## config.mk

```make
export PLATFORM = ihp-sg13g2
export DESIGN_NAME = alu_bcd_seq_flat
export DESIGN_NICKNAME = d
export VERILOG_FILES = /design/src/rtl/alu_bcd_seq_if.sv /design/src/rtl/alu_bcd_seq.sv /design/src/flat_wrapper.sv
export SDC_FILE = /design/constraint.sdc
export NUM_CORES = 1
export LEC_CHECK = 0
export ABC_AREA = 1
export BUFFER_PORTS_ARGS = -buffer_cell sg13g2_buf_2
export CORE_ASPECT_RATIO = 0.6
export CORE_MARGIN = 24
export CORE_UTILIZATION = 40
export CTS_CLUSTER_SIZE = 4
export DETAILED_ROUTE_END_ITERATION = 7
export PLACE_DENSITY = 0.65
export SLEW_MARGIN = 25
export SYNTH_ARGS = -nofsm -noshare
export SYNTH_HDL_FRONTEND = slang
export SYNTH_SLANG_ARGS = --single-unit
export TNS_END_PERCENT = 1
```

## constraint.sdc

```tcl
create_clock -name i_clk -period 2.1 [get_ports i_clk]
set_input_delay 0.315 -clock i_clk [delete_from_list [all_inputs] [get_ports i_clk]]
set_output_delay 0.315 -clock i_clk [all_outputs]
set_load 0.03 [all_outputs]
```

## src/rtl/alu_bcd_seq_if.sv

```systemverilog
// Request/response bundle for alu_bcd_seq: operand request with valid/ready
// handshake on one side, result plus C/Z/V/N flags with valid/ready on the other.
interface alu_bcd_seq_if #(
  parameter int WIDTH = 8
);
  logic             i_valid;
  logic             o_ready;
  logic [2:0]       i_op;
  logic             i_dec;
  logic [WIDTH-1:0] i_a;
  logic [WIDTH-1:0] i_b;
  logic             i_cin;
  logic             o_valid;
  logic             i_ready;
  logic [WIDTH-1:0] o_result;
  logic             o_c;
  logic             o_z;
  logic             o_v;
  logic             o_n;

  // Requester / result consumer side
  modport master (
    output i_valid, i_op, i_dec, i_a, i_b, i_cin, i_ready,
    input  o_ready, o_valid, o_result, o_c, o_z, o_v, o_n
  );

  // ALU side
  modport slave (
    input  i_valid, i_op, i_dec, i_a, i_b, i_cin, i_ready,
    output o_ready, o_valid, o_result, o_c, o_z, o_v, o_n
  );
endinterface

```

## src/rtl/alu_bcd_seq.sv

```systemverilog
// Handshaked 6502-style ALU. Binary ops finish in the accept cycle; decimal
// SUM/SUB are corrected one BCD digit per cycle, least significant digit first.
// WIDTH must be a multiple of 4 and at least 4.
//
// state  | meaning
// -------+---------------------------------------------------------------
// IDLE   | no operation held, ready for a request
// DEC    | decimal op in progress, one digit corrected per cycle
// DONE   | result and flags valid, held until the consumer takes them
module alu_bcd_seq #(
  parameter int WIDTH = 8
) (
  input logic          i_clk,
  input logic          i_rst_n,
  alu_bcd_seq_if.slave bus
);

  localparam int DIGITS = WIDTH / 4;
  localparam int CW     = $clog2(DIGITS + 1);

  localparam logic [2:0] OP_SUM  = 3'd0;
  localparam logic [2:0] OP_SUB  = 3'd1;
  localparam logic [2:0] OP_AND  = 3'd2;
  localparam logic [2:0] OP_OR   = 3'd3;
  localparam logic [2:0] OP_EOR  = 3'd4;
  localparam logic [2:0] OP_SR   = 3'd5;
  localparam logic [2:0] OP_SL   = 3'd6;

  typedef enum logic [1:0] {
    S_IDLE = 2'd0,
    S_DEC  = 2'd1,
    S_DONE = 2'd2
  } state_t;

  state_t state, state_nxt;

  logic             ready_int;
  logic             accept;
  logic             req_dec;
  logic             single_digit;

  // binary datapath (operates directly on the request)
  logic [WIDTH-1:0] b_eff;
  logic [WIDTH:0]   sum_full;
  logic             arith_v;
  logic [WIDTH-1:0] bin_r;
  logic             bin_c;
  logic             bin_v;

  // decimal datapath
  logic [WIDTH-1:0] a_sh, b_sh, acc;
  logic             carry_q, dsub_q, v_q;
  logic [CW-1:0]    cnt;
  logic [3:0]       dig_a, dig_b, dig_d;
  logic             dig_cin, dig_sub, dig_c;
  logic [4:0]       sum5;
  logic [5:0]       diff6;
  logic [WIDTH-1:0] acc_nxt;

  // result commit
  logic             commit;
  logic [WIDTH-1:0] commit_r;
  logic             commit_c, commit_v;

  logic [WIDTH-1:0] result_q;
  logic             c_q, z_q, v_out_q, n_q;

  assign single_digit = (DIGITS == 1);
  assign req_dec      = bus.i_dec & ((bus.i_op == OP_SUM) | (bus.i_op == OP_SUB));
  assign ready_int    = (state == S_IDLE) | ((state == S_DONE) & bus.i_ready);
  assign accept       = bus.i_valid & ready_int;

  // Binary ALU and the signed overflow of SUM/SUB, which decimal ops also report
  always_comb begin
    b_eff    = (bus.i_op == OP_SUB) ? ~bus.i_b : bus.i_b;
    sum_full = {1'b0, bus.i_a} + {1'b0, b_eff} + {{WIDTH{1'b0}}, bus.i_cin};
    arith_v  = (bus.i_a[WIDTH-1] == b_eff[WIDTH-1]) &
               (sum_full[WIDTH-1] != bus.i_a[WIDTH-1]);
    bin_r    = bus.i_a;
    bin_c    = bus.i_cin;
    bin_v    = 1'b0;
    case (bus.i_op)
      OP_SUM, OP_SUB: begin
        bin_r = sum_full[WIDTH-1:0];
        bin_c = sum_full[WIDTH];
        bin_v = arith_v;
      end
      OP_AND: bin_r = bus.i_a & bus.i_b;
      OP_OR:  bin_r = bus.i_a | bus.i_b;
      OP_EOR: bin_r = bus.i_a ^ bus.i_b;
      OP_SR: begin
        bin_r = {bus.i_cin, bus.i_a[WIDTH-1:1]};
        bin_c = bus.i_a[0];
      end
      OP_SL: begin
        bin_r = {bus.i_a[WIDTH-2:0], bus.i_cin};
        bin_c = bus.i_a[WIDTH-1];
      end
      default: bin_r = bus.i_a;
    endcase
  end

  // One-digit BCD corrector; the first digit is taken straight from the request
  // in the accept cycle so a decimal result lands DIGITS cycles after accept
  always_comb begin
    if (state == S_DEC) begin
      dig_a   = a_sh[3:0];
      dig_b   = b_sh[3:0];
      dig_cin = carry_q;
      dig_sub = dsub_q;
    end else begin
      dig_a   = bus.i_a[3:0];
      dig_b   = bus.i_b[3:0];
      dig_cin = bus.i_cin;
      dig_sub = (bus.i_op == OP_SUB);
    end
    sum5  = {1'b0, dig_a} + {1'b0, dig_b} + {4'b0, dig_cin};
    diff6 = {2'b0, dig_a} - {2'b0, dig_b} - {5'b0, ~dig_cin};
    dig_d = sum5[3:0];
    dig_c = 1'b0;
    if (dig_sub) begin
      if (diff6[5]) begin
        dig_d = diff6[3:0] + 4'd10;
        dig_c = 1'b0;
      end else begin
        dig_d = diff6[3:0];
        dig_c = 1'b1;
      end
    end else if (sum5 > 5'd9) begin
      dig_d = sum5[3:0] + 4'd6;
      dig_c = 1'b1;
    end
    acc_nxt = (acc >> 4) | (WIDTH'(dig_d) << (WIDTH - 4));
  end

  // Next state, handshake outputs and result commit selection
  always_comb begin
    state_nxt = state;
    commit    = 1'b0;
    commit_r  = bin_r;
    commit_c  = bin_c;
    commit_v  = bin_v;
    case (state)
      S_IDLE, S_DONE: begin
        if (accept) begin
          if (!req_dec) begin
            commit    = 1'b1;
            state_nxt = S_DONE;
          end else if (single_digit) begin
            commit    = 1'b1;
            commit_r  = acc_nxt;
            commit_c  = dig_c;
            commit_v  = arith_v;
            state_nxt = S_DONE;
          end else begin
            state_nxt = S_DEC;
          end
        end else if (state == S_DONE && bus.i_ready) begin
          state_nxt = S_IDLE;
        end
      end
      S_DEC: begin
        if (cnt == CW'(1)) begin
          commit    = 1'b1;
          commit_r  = acc_nxt;
          commit_c  = dig_c;
          commit_v  = v_q;
          state_nxt = S_DONE;
        end
      end
      default: state_nxt = S_IDLE;
    endcase
  end

  // State register
  always_ff @(posedge i_clk or negedge i_rst_n) begin
    if (!i_rst_n) state <= S_IDLE;
    else          state <= state_nxt;
  end

  // Decimal working registers: operands shift right one digit per cycle,
  // corrected digits shift into the top of acc; cnt counts digits left
  always_ff @(posedge i_clk or negedge i_rst_n) begin
    if (!i_rst_n) begin
      a_sh    <= '0;
      b_sh    <= '0;
      acc     <= '0;
      carry_q <= 1'b0;
      dsub_q  <= 1'b0;
      v_q     <= 1'b0;
      cnt     <= '0;
    end else if (accept) begin
      a_sh    <= bus.i_a >> 4;
      b_sh    <= bus.i_b >> 4;
      acc     <= acc_nxt;
      carry_q <= dig_c;
      dsub_q  <= (bus.i_op == OP_SUB);
      v_q     <= arith_v;
      cnt     <= CW'(DIGITS - 1);
    end else if (state == S_DEC) begin
      a_sh    <= a_sh >> 4;
      b_sh    <= b_sh >> 4;
      acc     <= acc_nxt;
      carry_q <= dig_c;
      cnt     <= cnt - CW'(1);
    end
  end

  // Result and flags change only when a result is committed into DONE
  always_ff @(posedge i_clk or negedge i_rst_n) begin
    if (!i_rst_n) begin
      result_q <= '0;
      c_q      <= 1'b0;
      z_q      <= 1'b0;
      v_out_q  <= 1'b0;
      n_q      <= 1'b0;
    end else if (commit) begin
      result_q <= commit_r;
      c_q      <= commit_c;
      z_q      <= (commit_r == '0);
      v_out_q  <= commit_v;
      n_q      <= commit_r[WIDTH-1];
    end
  end

  // o_ready is forced low while reset is held
  assign bus.o_ready  = i_rst_n & ready_int;
  assign bus.o_valid  = (state == S_DONE);
  assign bus.o_result = result_q;
  assign bus.o_c      = c_q;
  assign bus.o_z      = z_q;
  assign bus.o_v      = v_out_q;
  assign bus.o_n      = n_q;

endmodule

```

## src/flat_wrapper.sv

```systemverilog
// flat-port wrapper written by rule: the top's interface ports become plain ports
module alu_bcd_seq_flat 
#(
  parameter int WIDTH = 8
)
  (i_clk, i_rst_n, bus_i_valid, bus_i_op, bus_i_dec, bus_i_a, bus_i_b, bus_i_cin, bus_i_ready, bus_o_ready, bus_o_valid, bus_o_result, bus_o_c, bus_o_z, bus_o_v, bus_o_n);
  alu_bcd_seq_if #(.WIDTH(WIDTH)) bus_i ();
  input logic i_clk;
  input logic i_rst_n;
  input wire logic [$bits(bus_i.i_valid)-1:0] bus_i_valid;
  input wire logic [$bits(bus_i.i_op)-1:0] bus_i_op;
  input wire logic [$bits(bus_i.i_dec)-1:0] bus_i_dec;
  input wire logic [$bits(bus_i.i_a)-1:0] bus_i_a;
  input wire logic [$bits(bus_i.i_b)-1:0] bus_i_b;
  input wire logic [$bits(bus_i.i_cin)-1:0] bus_i_cin;
  input wire logic [$bits(bus_i.i_ready)-1:0] bus_i_ready;
  output wire logic [$bits(bus_i.o_ready)-1:0] bus_o_ready;
  output wire logic [$bits(bus_i.o_valid)-1:0] bus_o_valid;
  output wire logic [$bits(bus_i.o_result)-1:0] bus_o_result;
  output wire logic [$bits(bus_i.o_c)-1:0] bus_o_c;
  output wire logic [$bits(bus_i.o_z)-1:0] bus_o_z;
  output wire logic [$bits(bus_i.o_v)-1:0] bus_o_v;
  output wire logic [$bits(bus_i.o_n)-1:0] bus_o_n;
  assign bus_i.i_valid = bus_i_valid;
  assign bus_i.i_op = bus_i_op;
  assign bus_i.i_dec = bus_i_dec;
  assign bus_i.i_a = bus_i_a;
  assign bus_i.i_b = bus_i_b;
  assign bus_i.i_cin = bus_i_cin;
  assign bus_i.i_ready = bus_i_ready;
  assign bus_o_ready = bus_i.o_ready;
  assign bus_o_valid = bus_i.o_valid;
  assign bus_o_result = bus_i.o_result;
  assign bus_o_c = bus_i.o_c;
  assign bus_o_z = bus_i.o_z;
  assign bus_o_v = bus_i.o_v;
  assign bus_o_n = bus_i.o_n;
  alu_bcd_seq #(.WIDTH(WIDTH)) u_core (.i_clk(i_clk), .i_rst_n(i_rst_n), .bus(bus_i));
endmodule
```

# Word-level counts from Yosys, hierarchy flattened
# Cells that the tools add are included.
totals:
  register_bits: 43
  latchBits: 0
  ram_bits: 0
  rom_bits: 0
  in_bits: 25
  memories: 0
op_classes:
  n_addsub: 9
  mul: 0
  div: 0
  magnitude_cmp: 1
  eq_ne: 13
  shifts: 0
  n_mux: 39
  bitwise: 13
  n_reduce_logical: 8
ops:
  columns: ["cell", "count"]
  rows:
  - ["8-bit 2-to-1 mux", 9]
  - ["8-bit case mux with 6 select lines", 1]
  - ["4-bit 2-to-1 mux", 5]
  - ["1-bit 2-to-1 mux", 15]
  - ["2-bit 2-to-1 mux", 6]
  - ["8-bit by 8-bit adder with 9-bit output", 1]
  - ["9-bit by 1-bit adder with 9-bit output", 1]
  - ["3-bit equality test, second input constant", 3]
  - ["8-bit AND", 1]
  - ["8-bit zero test", 1]
  - ["8-bit inverter", 1]
  - ["4-bit by 8-bit bitwise OR with 8-bit output", 1]
  - ["8-bit bitwise OR", 1]
  - ["8-bit XOR", 1]
  - ["3-bit by 2-bit equality test with 1-bit output, second input constant", 2]
  - ["6-bit by 1-bit subtractor with 6-bit output", 1]
  - ["4-bit by 4-bit adder with 5-bit output", 1]
  - ["5-bit by 1-bit adder with 5-bit output", 1]
  - ["1-bit AND", 5]
  - ["5-bit by 4-bit greater-than comparator with 1-bit output, second input constant", 1]
  - ["4-bit by 4-bit subtractor with 5-bit output", 1]
  - ["4-bit by 3-bit adder with 4-bit output, second input constant", 1]
  - ["4-bit adder, second input constant", 1]
  - ["2-bit by 1-bit equality test with 1-bit output, second input constant", 2]
  - ["other kinds (18)", 20]

# Depth between registers and ports, before layout
# Gate-level depths: netlist (run 1).
depth:
  word_depth: 11
  ltp_mapped: 25
  mapped_depth_nobuf: 25

# Worst setup path after synthesis (run 1)
# OpenSTA, ideal clock, no wires.
synth_timing:
  path_type: "input-to-reg"
  startpoint: "input port bus_i_op[1]"
  endpoint: "register u_core.z_q (netlist: u_core.bus.o_z)"
  setup_time_ns: 0.117
  t_arrival_ns: 1.754
  t_required_ns: 1.983
  setup_slack_ns: 0.229
  path_stages: 21
  path_buffers: 1
  cell_sequence: "nor2_2 nand2_2 buf_8 xnor2_1 xnor2_1 o21ai_1 nand2_2 nand2_2 nand2_2 nand2_2 nand2_2 nand2_2 nand2_2 nand2_2 nand2_2 nand2_2 nand2_2 nor2b_2 nor2b_2 nand2_2 nand2_2"
synth_between:
  elab_chain_cells: 8
synth_rtl:
  columns: ["element", "line_no", "text"]
  rows:
  - ["start: declaration", "flat_wrapper.sv:11", "input wire logic [$bits(bus_i.i_op)-1:0] bus_i_op;"]
  - ["3-bit by 1-bit equality test with 1-bit output", null, null]
  - ["8-bit 2-to-1 mux", "alu_bcd_seq.sv:75", "b_eff = (bus.i_op == OP_SUB) ? ~bus.i_b : bus.i_b;"]
  - ["8-bit by 8-bit adder with 9-bit output", "alu_bcd_seq.sv:76", "sum_full = {1'b0, bus.i_a} + {1'b0, b_eff} + {{WIDTH{1'b0}}, bus.i_cin};"]
  - ["9-bit by 1-bit adder with 9-bit output", "alu_bcd_seq.sv:76", null]
  - ["8-bit case mux with 6 select lines", "alu_bcd_seq.sv:82", "case (bus.i_op)"]
  - ["8-bit 2-to-1 mux", "alu_bcd_seq.sv:163", "if (cnt == CW'(1)) begin"]
  - ["8-bit 2-to-1 mux", null, null]
  - ["8-bit zero test", "alu_bcd_seq.sv:220", "z_q <= (commit_r == '0);"]
  - ["end signal: assignment", "alu_bcd_seq.sv:220", null]
  - ["end: declaration", "alu_bcd_seq.sv:66", "logic c_q, z_q, v_out_q, n_q;"]
# Parallel ways exist; a longest one is shown, timed or not.
# A chain may end at the register's enable or synchronous reset.

# Worst setup path after layout (run 1)
layout_timing:
  startpoint: "register u_core.state[1]"
  endpoint: "register u_core.z_q (netlist: u_core.bus.o_z)"
layout_between:
  elab_chain_cells: 11
layout_rtl:
  columns: ["element", "line_no", "text"]
  rows:
  - ["start: declaration", "alu_bcd_seq.sv:35", "state_t state, state_nxt;"]
  - ["start signal: assignment", "alu_bcd_seq.sv:178", "else state <= state_nxt;"]
  - ["2-bit by 1-bit equality test with 1-bit output", "alu_bcd_seq.sv:106, alu_bcd_seq.sv:143", null]
  - ["4-bit 2-to-1 mux or 1-bit 2-to-1 mux (tied branches)", "alu_bcd_seq.sv:106", "if (state == S_DEC) begin"]
  - ["4-bit by 4-bit subtractor with 5-bit output (tied with other cells)", "alu_bcd_seq.sv:118", "diff6 = {2'b0, dig_a} - {2'b0, dig_b} - {5'b0, ~dig_cin};"]
  - ["6-bit by 1-bit subtractor with 6-bit output or 5-bit by 1-bit adder with 5-bit output (tied branches)", "alu_bcd_seq.sv:118, alu_bcd_seq.sv:117", null]
  - ["4-bit adder (tied with other cells)", "alu_bcd_seq.sv:123", "dig_d = diff6[3:0] + 4'd10;"]
  - ["4-bit 2-to-1 mux (on tied branches)", "alu_bcd_seq.sv:122, alu_bcd_seq.sv:129", null]
  - ["4-bit 2-to-1 mux", "alu_bcd_seq.sv:121", "if (dig_sub) begin"]
  - ["4-bit by 8-bit bitwise OR with 8-bit output", "alu_bcd_seq.sv:133", "acc_nxt = (acc >> 4) | (WIDTH'(dig_d) << (WIDTH - 4));"]
  - ["8-bit 2-to-1 mux", "alu_bcd_seq.sv:163", null]
  - ["8-bit 2-to-1 mux", null, null]
  - ["8-bit zero test", "alu_bcd_seq.sv:220", null]
# Parallel ways exist; a longest one is shown, timed or not.

==> results, run 1 <==
- The flow ran to the end, and the final reports show no timing, DRC or antenna violations.
- The core region is 12000 um2.
- The max-slew headroom at the worst pin is 0.842.
- The global routing usage on Metal4 is 0.
- The final setup slack of the worst path is 110 ps.
- The number of storage elements in the synthesis netlist is 30.
- The peak supply drop is 9.24 mV.
- The count of input and output buffers is 38.
- The ratio of routed vias to standard cells is 5.98.
- The detailed-routing iteration count for the pre-antenna-repair pass is 4.
- The max-slew violation count was 0.
- Once detail routing completed, the nets flagged for antenna violations numbered 0.
- The final hold violation count is 0.
- The area of the die is 25900 um2.
- The count of cell types in the netlist is 32.
- The HPWL after detailed placement is 9830 um.
- The sink count of the clock tree is 30.
- The leakage power of the design is 406 nW.
- The total congestion overflow after global routing is 0.
- For this run, the number of Yosys warnings is 1.
- From bottom edge to top edge, the die measures 135 um.
- The library cell with the highest instance count after synthesis is sg13g2_nand2_1.
- The layout-stage area growth over the synthesis result is 16.2%.
- Setup repair after global routing could not meet its margin everywhere.
- Clock-pin slew was measured on the worst setup and hold paths at 20 ps.
- The maximum clock path buffer count is 2.
- The maximum clock frequency is 503 MHz.
- The critical path launch point type is a register.
- The number of buffers inserted during clock tree synthesis is 9.
- At the placement stage, the worst setup path has a slack of 50.0 ps.
- The setup check on the worst reg-to-reg path leaves a slack of 110 ps.
- The clock latency at the later pin of the worst-skew pair is 170 ps.
- In this run the worst path has a maximum fanout of 8.
- The areal power density over the cells is 367 nW/um2.
- Entering global routing, the biggest net connects 9 pins.
- In the final layout, the share of cells above drive strength 1 is 0.214.
- TritonCTS built the clock tree.
- The time the final worst path needs with I/O delays and setup is 1990 ps.
- The Metal2 routing resource usage after global routing is 0.117.
- The worst setup path is captured at a register.
- The via count of the first global-routing pass came to 2943.
- The share of synthesized area in the top cell type comes to 0.294.
- In this run the horizontal extent of the chip is 192 um.
- The design received a total of 0 well taps at floorplan.
- Registers take 1470 um2.
- The worst clock skew is 2.24 ps.
- The number of antenna diodes in the final layout is 0.
- The critical path arrival is 2040 ps.
- The kind of critical path is reg2reg.
- In the finished design, the share of the clock period the worst path needs comes to 0.947.
- The worst hold path belongs to the class reg2reg.
- Clock tree synthesis selected as its root buffer the cell sg13g2_buf_8.
- The number of antenna violations at the first check in global routing is 0.
- Counting every instance in the synthesized netlist gives 421.
- The net count after synthesis is 446.
- The initial core utilization is 0.417.
- After detailed routing, the number of remaining DRC violations is 0.
- The number of max-fanout violations in the final report is 0.
- The share of the Yosys chip area taken by registers is 0.294.
- The H-tree was split into 3 levels.
- The setup violation total in the final timing report is 0.
- The first global-routing pass estimated 18000 um of wire.
- For the pin with the worst max-slew slack, the measured transition is 397 ps.
- Summing every instance area after synthesis gives 4990 um2.
- The filler cell count in the final layout is 777.
- The multi-input gate area in the final layout is 3100 um2.
- By area the synthesized netlist is led by sg13g2_dfrbpq_1 (29%), sg13g2_nand2_1 (12%), sg13g2_o21ai_1 (9.3%), sg13g2_xnor2_1 (6.1%), sg13g2_inv_1 (5.8%).
- After synthesis, the most frequently instantiated cells are sg13g2_nand2_1 (80), sg13g2_inv_1 (53), sg13g2_o21ai_1 (51).
- The total wire length after detailed routing is 12100 um.
- In the global route stage, Metal3 resource usage came out at 0.129.
- In this run the most used layer during global routing was Metal3.
- The initialized floorplan defines 22 standard-cell rows.
- The number of violations of the max-capacitance limit is 0.
- The data required time of the worst path is 2150 ps.
- At the end of the flow the core is filled with cells to 0.484.
- The congestion estimate from routability-driven global placement came to 0.536.
- The primary flip-flop cell chosen by synthesis mapping is sg13g2_dfrbpq_1.
- Dividing the detail-routed wire length by the instance count gives 24.2 um.
- The average instance in the mapped netlist occupies 11.9 um2.
- The via count of the routed design is 2983.
- The number of nets in the finished design is 524.
- The detailed router finished its first iteration with 164 violations.
- For this run, the total global-route usage over all layers was measured as 0.0622.
- The number of buffers added to fix hold violations after cts is 0.
- The leading area contributor after synthesis is sg13g2_dfrbpq_1.
- The number of I/O pins is 39.
==> metrics by stage <==
stage	cell area [um2]	power, mW	instances	hold slack, ps	setup TNS, ps
after floorplan	4990	1.41	421	268	0
after global placement	5350	1.58	471	280	0
after detailed placement	5350	1.59	471	285	0
after CTS	5580	2.09	482	294	0
after global routing	5800	2.24	499	307	-165
final	5800	2.13	499	289	0
==> layout by cell type (no fill, tap or decap), types with 4 or more instances in the layout <==
master,netlist,routed
sg13g2_buf_8,4,10
sg13g2_nor2b_1,5,4
sg13g2_buf_1,9,39
sg13g2_nand3b_1,5,5
sg13g2_nor4_1,5,5
sg13g2_mux2_1,4,4
sg13g2_a21oi_1,21,20
sg13g2_nand2_1,80,65
sg13g2_dfrbpq_1,30,28
sg13g2_inv_1,53,55
sg13g2_xnor2_1,21,21
sg13g2_nor2_1,33,31
sg13g2_nand2b_1,9,9
sg13g2_nand2_2,23,38
sg13g2_o21ai_1,51,51
sg13g2_nand3_1,26,26
sg13g2_buf_2,0,40
sg13g2_a22oi_1,10,10
sg13g2_nor2_2,3,5
==> worst paths after layout <==
path / start / end / depth (start not counted)
max: u_core.state[1] / u_core.bus.o_z / 19
min: u_core.state[0] / u_core.state[1] / 1
max reg2reg: u_core.state[1] / u_core.bus.o_z / 19
min reg2reg: u_core.state[0] / u_core.state[1] / 1
max in group asynchronous: i_rst_n / u_core.b_sh[1] / 3
min in group asynchronous: i_rst_n / u_core.bus.o_result[2] / 1
==> layout make-up <==
class,instances,area share
clock inverter,2,0.00188
inverter,56,0.0541
sequential,30,0.254
clock buffer,9,0.0366
timing repair buffer,81,0.118
multi-input combinational,321,0.535
==> layer usage <==
| metal | routed length, um | part of all wire |
|---|---|---|
| Metal2 | 4860 | 0.40 |
| Metal3 | 6770 | 0.56 |
| Metal4 | 424 | 0.035 |
| Metal5 | 24 | 0.0020 |
==> sequential cells by signal, indices dropped and copies added (netlist names), 2 cells and up <==
| name | flops |
|---|---|
| u_core.a_sh | 4 |
| u_core.acc | 4 |
| u_core.b_sh | 4 |
| u_core.bus.o_result | 8 |
| u_core.cnt | 2 |
| u_core.state | 2 |
==> worst max-delay path, cell delays in order, from the launching register on <==
cell,delay [ps]
sg13g2_dfrbpq_2,190
sg13g2_inv_4,30
sg13g2_nand2_2,130
sg13g2_buf_1,110
sg13g2_o21ai_1,150
sg13g2_xor2_1,230
sg13g2_inv_1,110
sg13g2_nand2_2,40
sg13g2_nand2b_2,80
sg13g2_buf_1,90
sg13g2_xnor2_1,70
sg13g2_nand2b_1,90
sg13g2_nand2_2,50
sg13g2_nand3_1,90
sg13g2_nand3_1,80
sg13g2_nand3_1,80
sg13g2_nand2_1,50
sg13g2_nor2b_2,120
sg13g2_nand2_2,50
sg13g2_nand2_2,30
==> timing repair <==
action / in CTS / in global routing
setup buffers: 0 / 17
gates resized for setup: 0 / 25
endpoints found under the hold margin: 0 / 0
endpoints found under the setup margin: 0 / 6
==> kinds of logic (layout without fill, tap and decap cells) <==
logic type      Yosys count  in the layout  synth area share
compound gates           88             88             0.170
xor+xnor                 24             24            0.0698
buf+inv                  70            148            0.0978
flops                    30             30             0.294
mux                       4              4            0.0145
simple gates            205            205             0.354
==> power breakdown <==
part / total (mW) / internal (mW) / switching, mW
Sequential: 0.988 / 0.942 / 0.0459
Clock: 0.488 / 0.316 / 0.172
Combinational: 0.649 / 0.245 / 0.405
(Power assumes the default switching activity.)
==> run 2, diff against run 1 <==
--- a/config.mk
+++ b/config.mk
@@ -7,3 +7,2 @@
 export LEC_CHECK = 0
-export ABC_AREA = 1
 export BUFFER_PORTS_ARGS = -buffer_cell sg13g2_buf_2
@@ -14,3 +13,3 @@
 export DETAILED_ROUTE_END_ITERATION = 7
-export PLACE_DENSITY = 0.65
+export PLACE_DENSITY = 0.64
 export SLEW_MARGIN = 25
==> constraint.sdc (replaced) <==
create_clock -name i_clk -period 2.1 [get_ports i_clk]
set_input_delay 0 -clock i_clk [delete_from_list [all_inputs] [get_ports i_clk]]
set_output_delay 0 -clock i_clk [all_outputs]
set_load 0.03 [all_outputs]
==> run 2 against run 1 <==
  * Clock power down 2%
  * Synthesized area grew 37%
  * Die area grew 25%
  * Sequential cell count is the same
  * Critical path depth down 6
  * Register-to-register slack got worse by 30 ps
  * Hold slack got worse by 230 ps
  * Combinational power rose by 15%
  * Critical path type unchanged
  * Highest routed layer unchanged
==> results, run 2 <==
- The flow ran to the end, and the final reports show no timing, DRC or antenna violations.
- The net load switching power is 0.678 mW.
- The share of total power dissipated in sequential elements is 0.444.
- In the final layout, the share of cells above drive strength 1 is 0.114.
- Traced cell by cell, the critical path runs through nor2b_2 > buf_8 > buf_1 > mux2_1 > buf_1 > o21ai_1 > buf_2 > nor2_1 > mux2_1 > or4_1 > a21oi_1 > o21ai_1 > o21ai_1.
- Global routing finished with a remaining overflow of 0.
- In this run the worst path has a maximum fanout of 8.
- The overall die height is 149 um.
- After clock tree synthesis, the clock-pin slew on the worst setup and hold paths is 20 ps.
- The share of total power consumed by net switching is 0.308.
- The count of cell types in the netlist is 34.
- The clock tree root driver cell is sg13g2_buf_8.
- Clock latency on the worst-skew pair, taken at its later pin, is 170 ps.
- By area the synthesized netlist is led by sg13g2_dfrbpq_1 (22%), sg13g2_o21ai_1 (8.1%), sg13g2_nor2_1 (6.2%), sg13g2_mux2_1 (6.1%), sg13g2_a21oi_1 (5.5%).
- The cell family with the largest share of critical-path delay is compound AO/OA/AOI/OAI gates.
- The initial utilization of the core area, before any placement, comes to 0.412.
- Counting the fill cells in the layout gives 1060.
- The critical path arrival is 2060 ps.
- In this run the count of I/O pins placed on the die edge is 39.
- At the end of routability-driven placement, the weighted congestion stood at 0.507.
- The violation count after the first detailed-route iteration is 419.
- Based on the critical path, the design can be clocked at up to 494 MHz.
- The number of antenna violations at the first check in global routing is 0.
- Counting every sink on the clock net gives 30.
- The flip-flop and latch area is 1470 um2.
- For this run, the slowest stage of the critical path takes 210 ps.
- The most frequent standard cell in the layout excluding fill and tap cells is sg13g2_buf_1.
- Summed over all nets, the half-perimeter wirelength after detailed placement is 15600 um.
- The number of antenna repair diodes is 0.
- The library cell with the highest instance count after synthesis is sg13g2_o21ai_1.
- The worst pin sits at a relative slew slack of 0.858.
- The endpoint class of the critical path is a register.
- The worst-case register-to-register setup slack is 80 ps.
- The number of buffers inserted during clock tree synthesis is 9.
- The total core area is 16600 um2.
- The worst hold path belongs to the class in2reg.
- The maximum clock path buffer count is 2.
- After synthesis the cells add up to 6810 um2.
- The worst-case IR drop observed on VDD is 4.53 mV.
- For the final database, setup skew stands at 3.00 ps.
- After detailed routing, the average wire length per cell comes to 29.2 um.
- The final hold violation count came to 0.
- The number of nets in the finished design is 666.
- The worst hold path begins at bus_i_dec.
- The number of violations of the max-capacitance limit is 0.
- Row generation in the floorplan step produced 26 rows.
- The areal power density over the cells is 290 nW/um2.
- The final routed DRC violation total is 0.
- The number of well taps is 0.
- The slowest cell on the critical path is sg13g2_dfrbpq_2.
- The count of input and output buffers is 38.
- The top cell types in the final layout, fill and taps aside, are sg13g2_buf_1 (75), sg13g2_o21ai_1 (61), sg13g2_nor2_1 (58), sg13g2_buf_2 (44), sg13g2_nand2_1 (41).
- Summed over all instances, the cell type with the most area after synthesis is sg13g2_dfrbpq_1.
- After detailed routing, the total wire length is 18700 um.
- Using the TritonRoute via totals, the vias-per-cell ratio works out to 6.71.
- The net count after synthesis is 587.
- Setup violations remaining at the end of the flow were counted as 0.
- The mean instance size in the synthesized netlist is 12.1 um2.
- The wire length of the first global-routing pass is 28100 um.
- The final worst-path cycle share is 0.964.
- The kind of critical path is reg2reg.
- The worst hold path cell count is 3.
- The critical path launch point type is a register.
- The internal power of the cells totals 1.52 mW.
- Of the post-synthesis cell area, the dominant cell type holds 0.216.
- The via count of the first global-routing pass is 4389.
- For the worst flop-to-flop path, the logic depth is 13.
- The cell with the most instances on the worst path is sg13g2_o21ai_1.
- The number of antenna-violating nets in the routed design is 0.
- The via count of the routed design is 4303.
- Summing all multi-input logic gate instances after layout gives 4780 um2.
- The overall die width is 217 um.
- For this design, the CTS-stage hold fixing added 0 buffers.
- The layout-stage area growth over the synthesis result is 11.4%.
- The leakage power of the design is 590 nW.
- Of the total power, combinational logic draws 0.340.
- The pin count of the biggest net entering global routing is 9.
- Synthesis produced a netlist whose cell count is 562.
- The utilization after layout is 0.458.
- The global router's overall resource usage is 0.0745.
- For this run, the detailed router's first-pass iteration total came to 5.
- The worst reg2reg path startpoint is u_core.state[0].
- The clock share of power is 0.216.
- The max-slew violation count is 0.
- STA puts the critical path data required time at 2140 ps.
- The share of the Yosys chip area taken by registers is 0.216.
- For this run, the number of Yosys warnings is 1.
- The total chip power is 2.20 mW.
- The smallest clock period supported by the final layout is computed as 2020 ps.
- Counting flops and latches in the post-synthesis netlist gives 30.
- By count the netlist is led by sg13g2_o21ai_1 (61), sg13g2_nor2_1 (58), sg13g2_a21oi_1 (41), sg13g2_nand2_1 (41), sg13g2_buf_1 (36).
- Together, buffers and inverters on the worst path number 4.
- The flip-flop count of the largest register, all copies and words added is 8.
- The capturing point of the worst reg2reg path is u_core.bus.o_z.
- The number of max-fanout violations in the final report came to 0.
- The total number of H-tree levels is 3.
- For this run, the leading register cell type out of synthesis is sg13g2_dfrbpq_1.
- Adding up every negative setup slack in the final design gives 0 ps.
- TritonCTS built the clock tree.
- The hold path endpoint is u_core.state[0].
- For the pin with the worst max-slew slack, the measured transition is 356 ps.
- The die covers 32300 um2.
-- run 2: changes by cell type in the layout (fill, tap and decap cells not counted), moves of 14 or more --
cell,previous run,this run
sg13g2_and2_1,3,17
sg13g2_nor2_1,31,58
sg13g2_buf_1,39,75
sg13g2_mux2_1,4,20
sg13g2_a21oi_1,20,40
sg13g2_a221oi_1,3,17
sg13g2_inv_1,55,26
sg13g2_nand2_1,65,41
sg13g2_nor3_1,3,17
sg13g2_nand2_2,38,0
-- run 2: area by class of cell --
cell class,instances,share of cell area
Clock inverter,2,0.00143
Timing Repair Buffer,121,0.129
Inverter,25,0.0182
Clock buffer,9,0.0280
Multi-Input combinational cell,454,0.629
Sequential cell,30,0.194
-- run 2: layer usage --
metal	vias up	wire length, um	GRT usage
Metal5	-	25	0
Metal2	2002	8020	0.147
Metal4	4	485	0
Metal3	126	10200	0.150
Metal1	2171	-	-
-- run 2: how the worst max path moves through the flow --
| stage | startpoint | to | slack, ps | cells after the start |
|---|---|---|---|---|
| 5_1_grt | u_core.state[0] | u_core.bus.o_z | -30 | 11 |
| 6_report | u_core.state[0] | u_core.bus.o_z | 80 | 13 |
| 3_3_place_gp | u_core.state[0] | u_core.bus.o_z | 50 | 11 |
| 4_1_cts | u_core.state[0] | u_core.bus.o_z | 4 | 11 |
| 3_5_place_dp | u_core.state[0] | u_core.bus.o_z | -60 | 11 |
| 2_1_floorplan | u_core.state[0] | u_core.bus.o_z | 250 | 12 |
-- run 2: per-stage QoR --
step | area (um2) | worst slack [ps] | instances | hold WS (ps)
4_1_cts | 7410 | 4.18 | 627 | 34.1
6_report | 7590 | 75.3 | 641 | 58.0
5_1_grt | 7590 | -28.4 | 641 | 59.3
3_3_place_gp | 7180 | 54.4 | 615 | 219
3_5_place_dp | 7180 | -61.3 | 615 | 215
2_1_floorplan | 6810 | 249 | 562 | 97.0
-- run 2: power groups by stage --
stage | Combinational, mW | Clock, mW | Sequential (mW)
finish | 0.749 | 0.477 | 0.978
global route | 0.812 | 0.507 | 0.989
CTS | 0.719 | 0.480 | 0.977
detailed placement | 0.713 | 0 | 0.982
global placement | 0.708 | 0 | 0.979
floorplan | 0.479 | 0 | 0.995
-- run 2: cells by family after synthesis --
kind of cell	after synthesis	share of synthesized area
simple gates	247	0.326
compound gates	152	0.229
buf+inv	78	0.0937
xor+xnor	30	0.0639
flops	30	0.216
mux	25	0.0724
-- run 2: tightest hold or removal path: stages --
cell            delay, ps
sg13g2_buf_2           60
sg13g2_nand2_1         50
sg13g2_o21ai_1         70
-- run 2: what timing repair did --
action,4_1_cts,5_1_grt
endpoints found under the setup margin,1,4
pin swaps,2,10
endpoints found under the hold margin,0,0
setup buffers,1,14
resized for setup,1,13
==> run 3, diff against run 2 <==
- CTS_CLUSTER_SIZE: 4 -> not set
- RECOVER_POWER: not set -> 25
==> run 3 against run 2 <==
  * Core utilization barely moved
  * Final area is essentially flat
  * Clock skew is essentially flat
  * Combinational power about the same
  * Global-route usage is the same
  * Count of clock-buffer cells in the layout unchanged
  * Fmax fell by 0.38%
  * Largest power group unchanged
==> results, run 3 (synthesis gave the netlist of run 2 again) <==
- In this run the remaining antenna-violating nets after routing total 0.
- Including well taps, the total number of placed cells is 615.
- The layout-stage area growth over the synthesis result is 11.4%.
- The initial core utilization is 0.412.
- For this run, the total global-route usage over all layers was measured as 0.0745.
- Summed over all layers, the global routing overflow is 0.
- The routed layout has 4309 vias.
- Measured along the x axis, the die boundary spans 217 um.
- In the final routing, the length of wire on Metal2 measures 8020 um.
- CTS built an H-tree with a depth of 3.
- The wire length of the first global-routing pass is 28100 um.
- The clock passes through at most 2 buffers.
- The floorplan step set the die height to 149 um.
- The final worst-path cycle share is 0.968.
- The ratio of routed vias to standard cells is 6.72.
- The post-place setup slack is -61.3 ps.
- STA classifies the critical path startpoint as a register.
- Summing internal, switching and leakage power gives 2.20 mW.
- In the final layout, flip-flops and latches occupy 1470 um2.
- The post-detailed-placement cell area is 7180 um2.
- For this design the static power due to leakage is 590 nW.
- The minimum hold slack is 58.0 ps.
- The number of buffers inserted during clock tree synthesis is 9.
- The count of input and output buffers is 38.
- After detailed routing, the Metal4 layer carries 499 um of wire.
- The final routed DRC violation total is 0.
- The number of I/O pins is 39.
- Entering global routing, the biggest net connects 9 pins.
- The endpoint class of the critical path is a register.
- The max-slew violation count is 0.
- The layout cell share with drive strength beyond 1 is 0.112.
- The data required time of the worst path is 2140 ps.
- The count of cells in the finished layout, fillers not included, comes to 641.
- In this run the worst path has a maximum fanout of 8.
- After filler insertion, the fill cell instance count of the layout stands at 1060.
- For this run, the post-layout net count is 666.
- For the pin with the worst max-slew slack, the measured transition is 356 ps.
- In this run the critical register-to-register path is launched from u_core.state[0].
- Across the placement rows, the number of tap cells is 0.
- The register with the most flip-flops in the layout has 8 of them.
- The average detailed-routed wire length per instance is 29.2 um.
- The region available for standard cell placement spans 16600 um2.
- Summed over all nets, wire length on Metal3 after detailed routing comes to 10200 um.
- The first routing iteration left 436 violations.
- The clock latency at the later pin of the worst-skew pair is 170 ps.
- The tree is rooted in a sg13g2_buf_8.
- The final weighted congestion in routability-driven placement is 0.507.
- The critical path arrival is 2070 ps.
- Leaving out fill and tap cells, the most frequent cells in the layout are sg13g2_buf_1 (76), sg13g2_o21ai_1 (61), sg13g2_nor2_1 (58), sg13g2_buf_2 (43), sg13g2_nand2_1 (41).
- After layout, the worst setup slack is 67.6 ps.
- The total wire length after detailed routing is 18700 um.
- Setup violations remaining at the end of the flow were counted as 0.
- The via count of the first global-routing pass is 4389.
- The number of max-fanout violations in the final report is 0.
- The number of rows in the core area is 26.
- After clock tree synthesis, the clock-pin slew on the worst setup and hold paths is 20 ps.
- The path class of the lowest-slack min-delay path is in2reg.
- The wire-length estimate of the detail-placed layout is 15600 um.
- The design area is 7590 um2.
- The number of violations of the max-capacitance limit is 0.
- The areal power density over the cells is 290 nW/um2.
- The tree built by TritonCTS fans out to 30 sinks.
- The worst hold path begins at bus_i_dec.
- Across the routed clock network, the largest skew measured is 3.00 ps.
- The detailed-routing iteration count for the pre-antenna-repair pass is 5.
- The peak supply drop is 4.53 mV.
- The number of antenna violations at the first check in global routing was 0.
- The multi-input gate area in the final layout is 4780 um2.
- The repair_antennas step left the layout with diodes totalling 0.
- The kind of critical path is reg2reg.
- The final hold violation count is 0.
- After clock tree synthesis, the flow added hold-fix buffers numbering 0.
- The floorplan step defined a die boundary enclosing 32300 um2.
- The most frequent standard cell in the layout excluding fill and tap cells is sg13g2_buf_1.
- The TritonCTS clock tree is built.
- The run finished with clean final reports.
- In this run the tightest slew margin relative to its limit is 0.858.
- The maximum clock frequency is 492 MHz.
- Counting I/O delays and the setup requirement, the final critical path takes 2030 ps.
- The critical path starts at u_core.state[0].
- The worst register-to-register path has a setup slack of 70 ps.
==> run 3: area by class of cell <==
cell class	instances	area share
clock buffer	9	0.0280
clock inverter	2	0.00143
inverter	25	0.0182
multi-input combinational	454	0.629
sequential	30	0.194
timing repair buffer	121	0.129
==> run 3: timing repair <==
item / CTS / global route
endpoints found under the setup margin: 1 / 4
gates resized for setup: 1 / 13
endpoints found under the hold margin: 0 / 0
setup buffers: 1 / 14
cloned: 0 / 0
pin swaps: 2 / 10
==> run 3: path summary, 6_finish.rpt <==
| path | cells past startpoint | end |
|---|---|---|
| max | 12 | u_core.bus.o_z |
| min | 3 | u_core.state[0] |
| max reg2reg | 12 | u_core.bus.o_z |
| min reg2reg | 2 | u_core.bus.o_result[3] |
| max in group asynchronous | 3 | u_core.b_sh[0] |
| min in group asynchronous | 1 | u_core.bus.o_z |
==> run 3: power breakdown <==
part	switching, mW	internal, mW	total, mW
clock	0.160	0.316	0.477
combinational	0.453	0.296	0.749
sequential	0.0657	0.913	0.978
total	0.679	1.52	2.20
==> run 3: through the flow <==
stage | util | TNS [ps]
2_1_floorplan | - | 0
3_3_place_gp | 0.433 | 0
3_5_place_dp | 0.433 | -61.3
4_1_cts | 0.448 | 0
5_1_grt | 0.458 | -28.4
6_report | 0.458 | 0
==> run 3: layer usage <==
metal / track usage / part of all wire / vias to the layer above
Metal1: - / - / 2171
Metal2: 0.147 / 0.43 / 2006
Metal3: 0.150 / 0.54 / 130
Metal4: 0 / 0.027 / 2
Metal5: 0 / 0.0012 / -
==> run 3: worst max-delay path, stage by stage, from the launching register on <==
cell             delay [ps]
sg13g2_dfrbpq_2         210
sg13g2_nor2b_2          160
sg13g2_buf_8            110
sg13g2_buf_1             70
sg13g2_mux2_1           200
sg13g2_nor2_1           140
sg13g2_nor3_2            60
sg13g2_mux2_1           160
sg13g2_a221oi_1         250
sg13g2_or3_1            180
sg13g2_a221oi_1         110
sg13g2_or3_1            160
sg13g2_o21ai_1           90
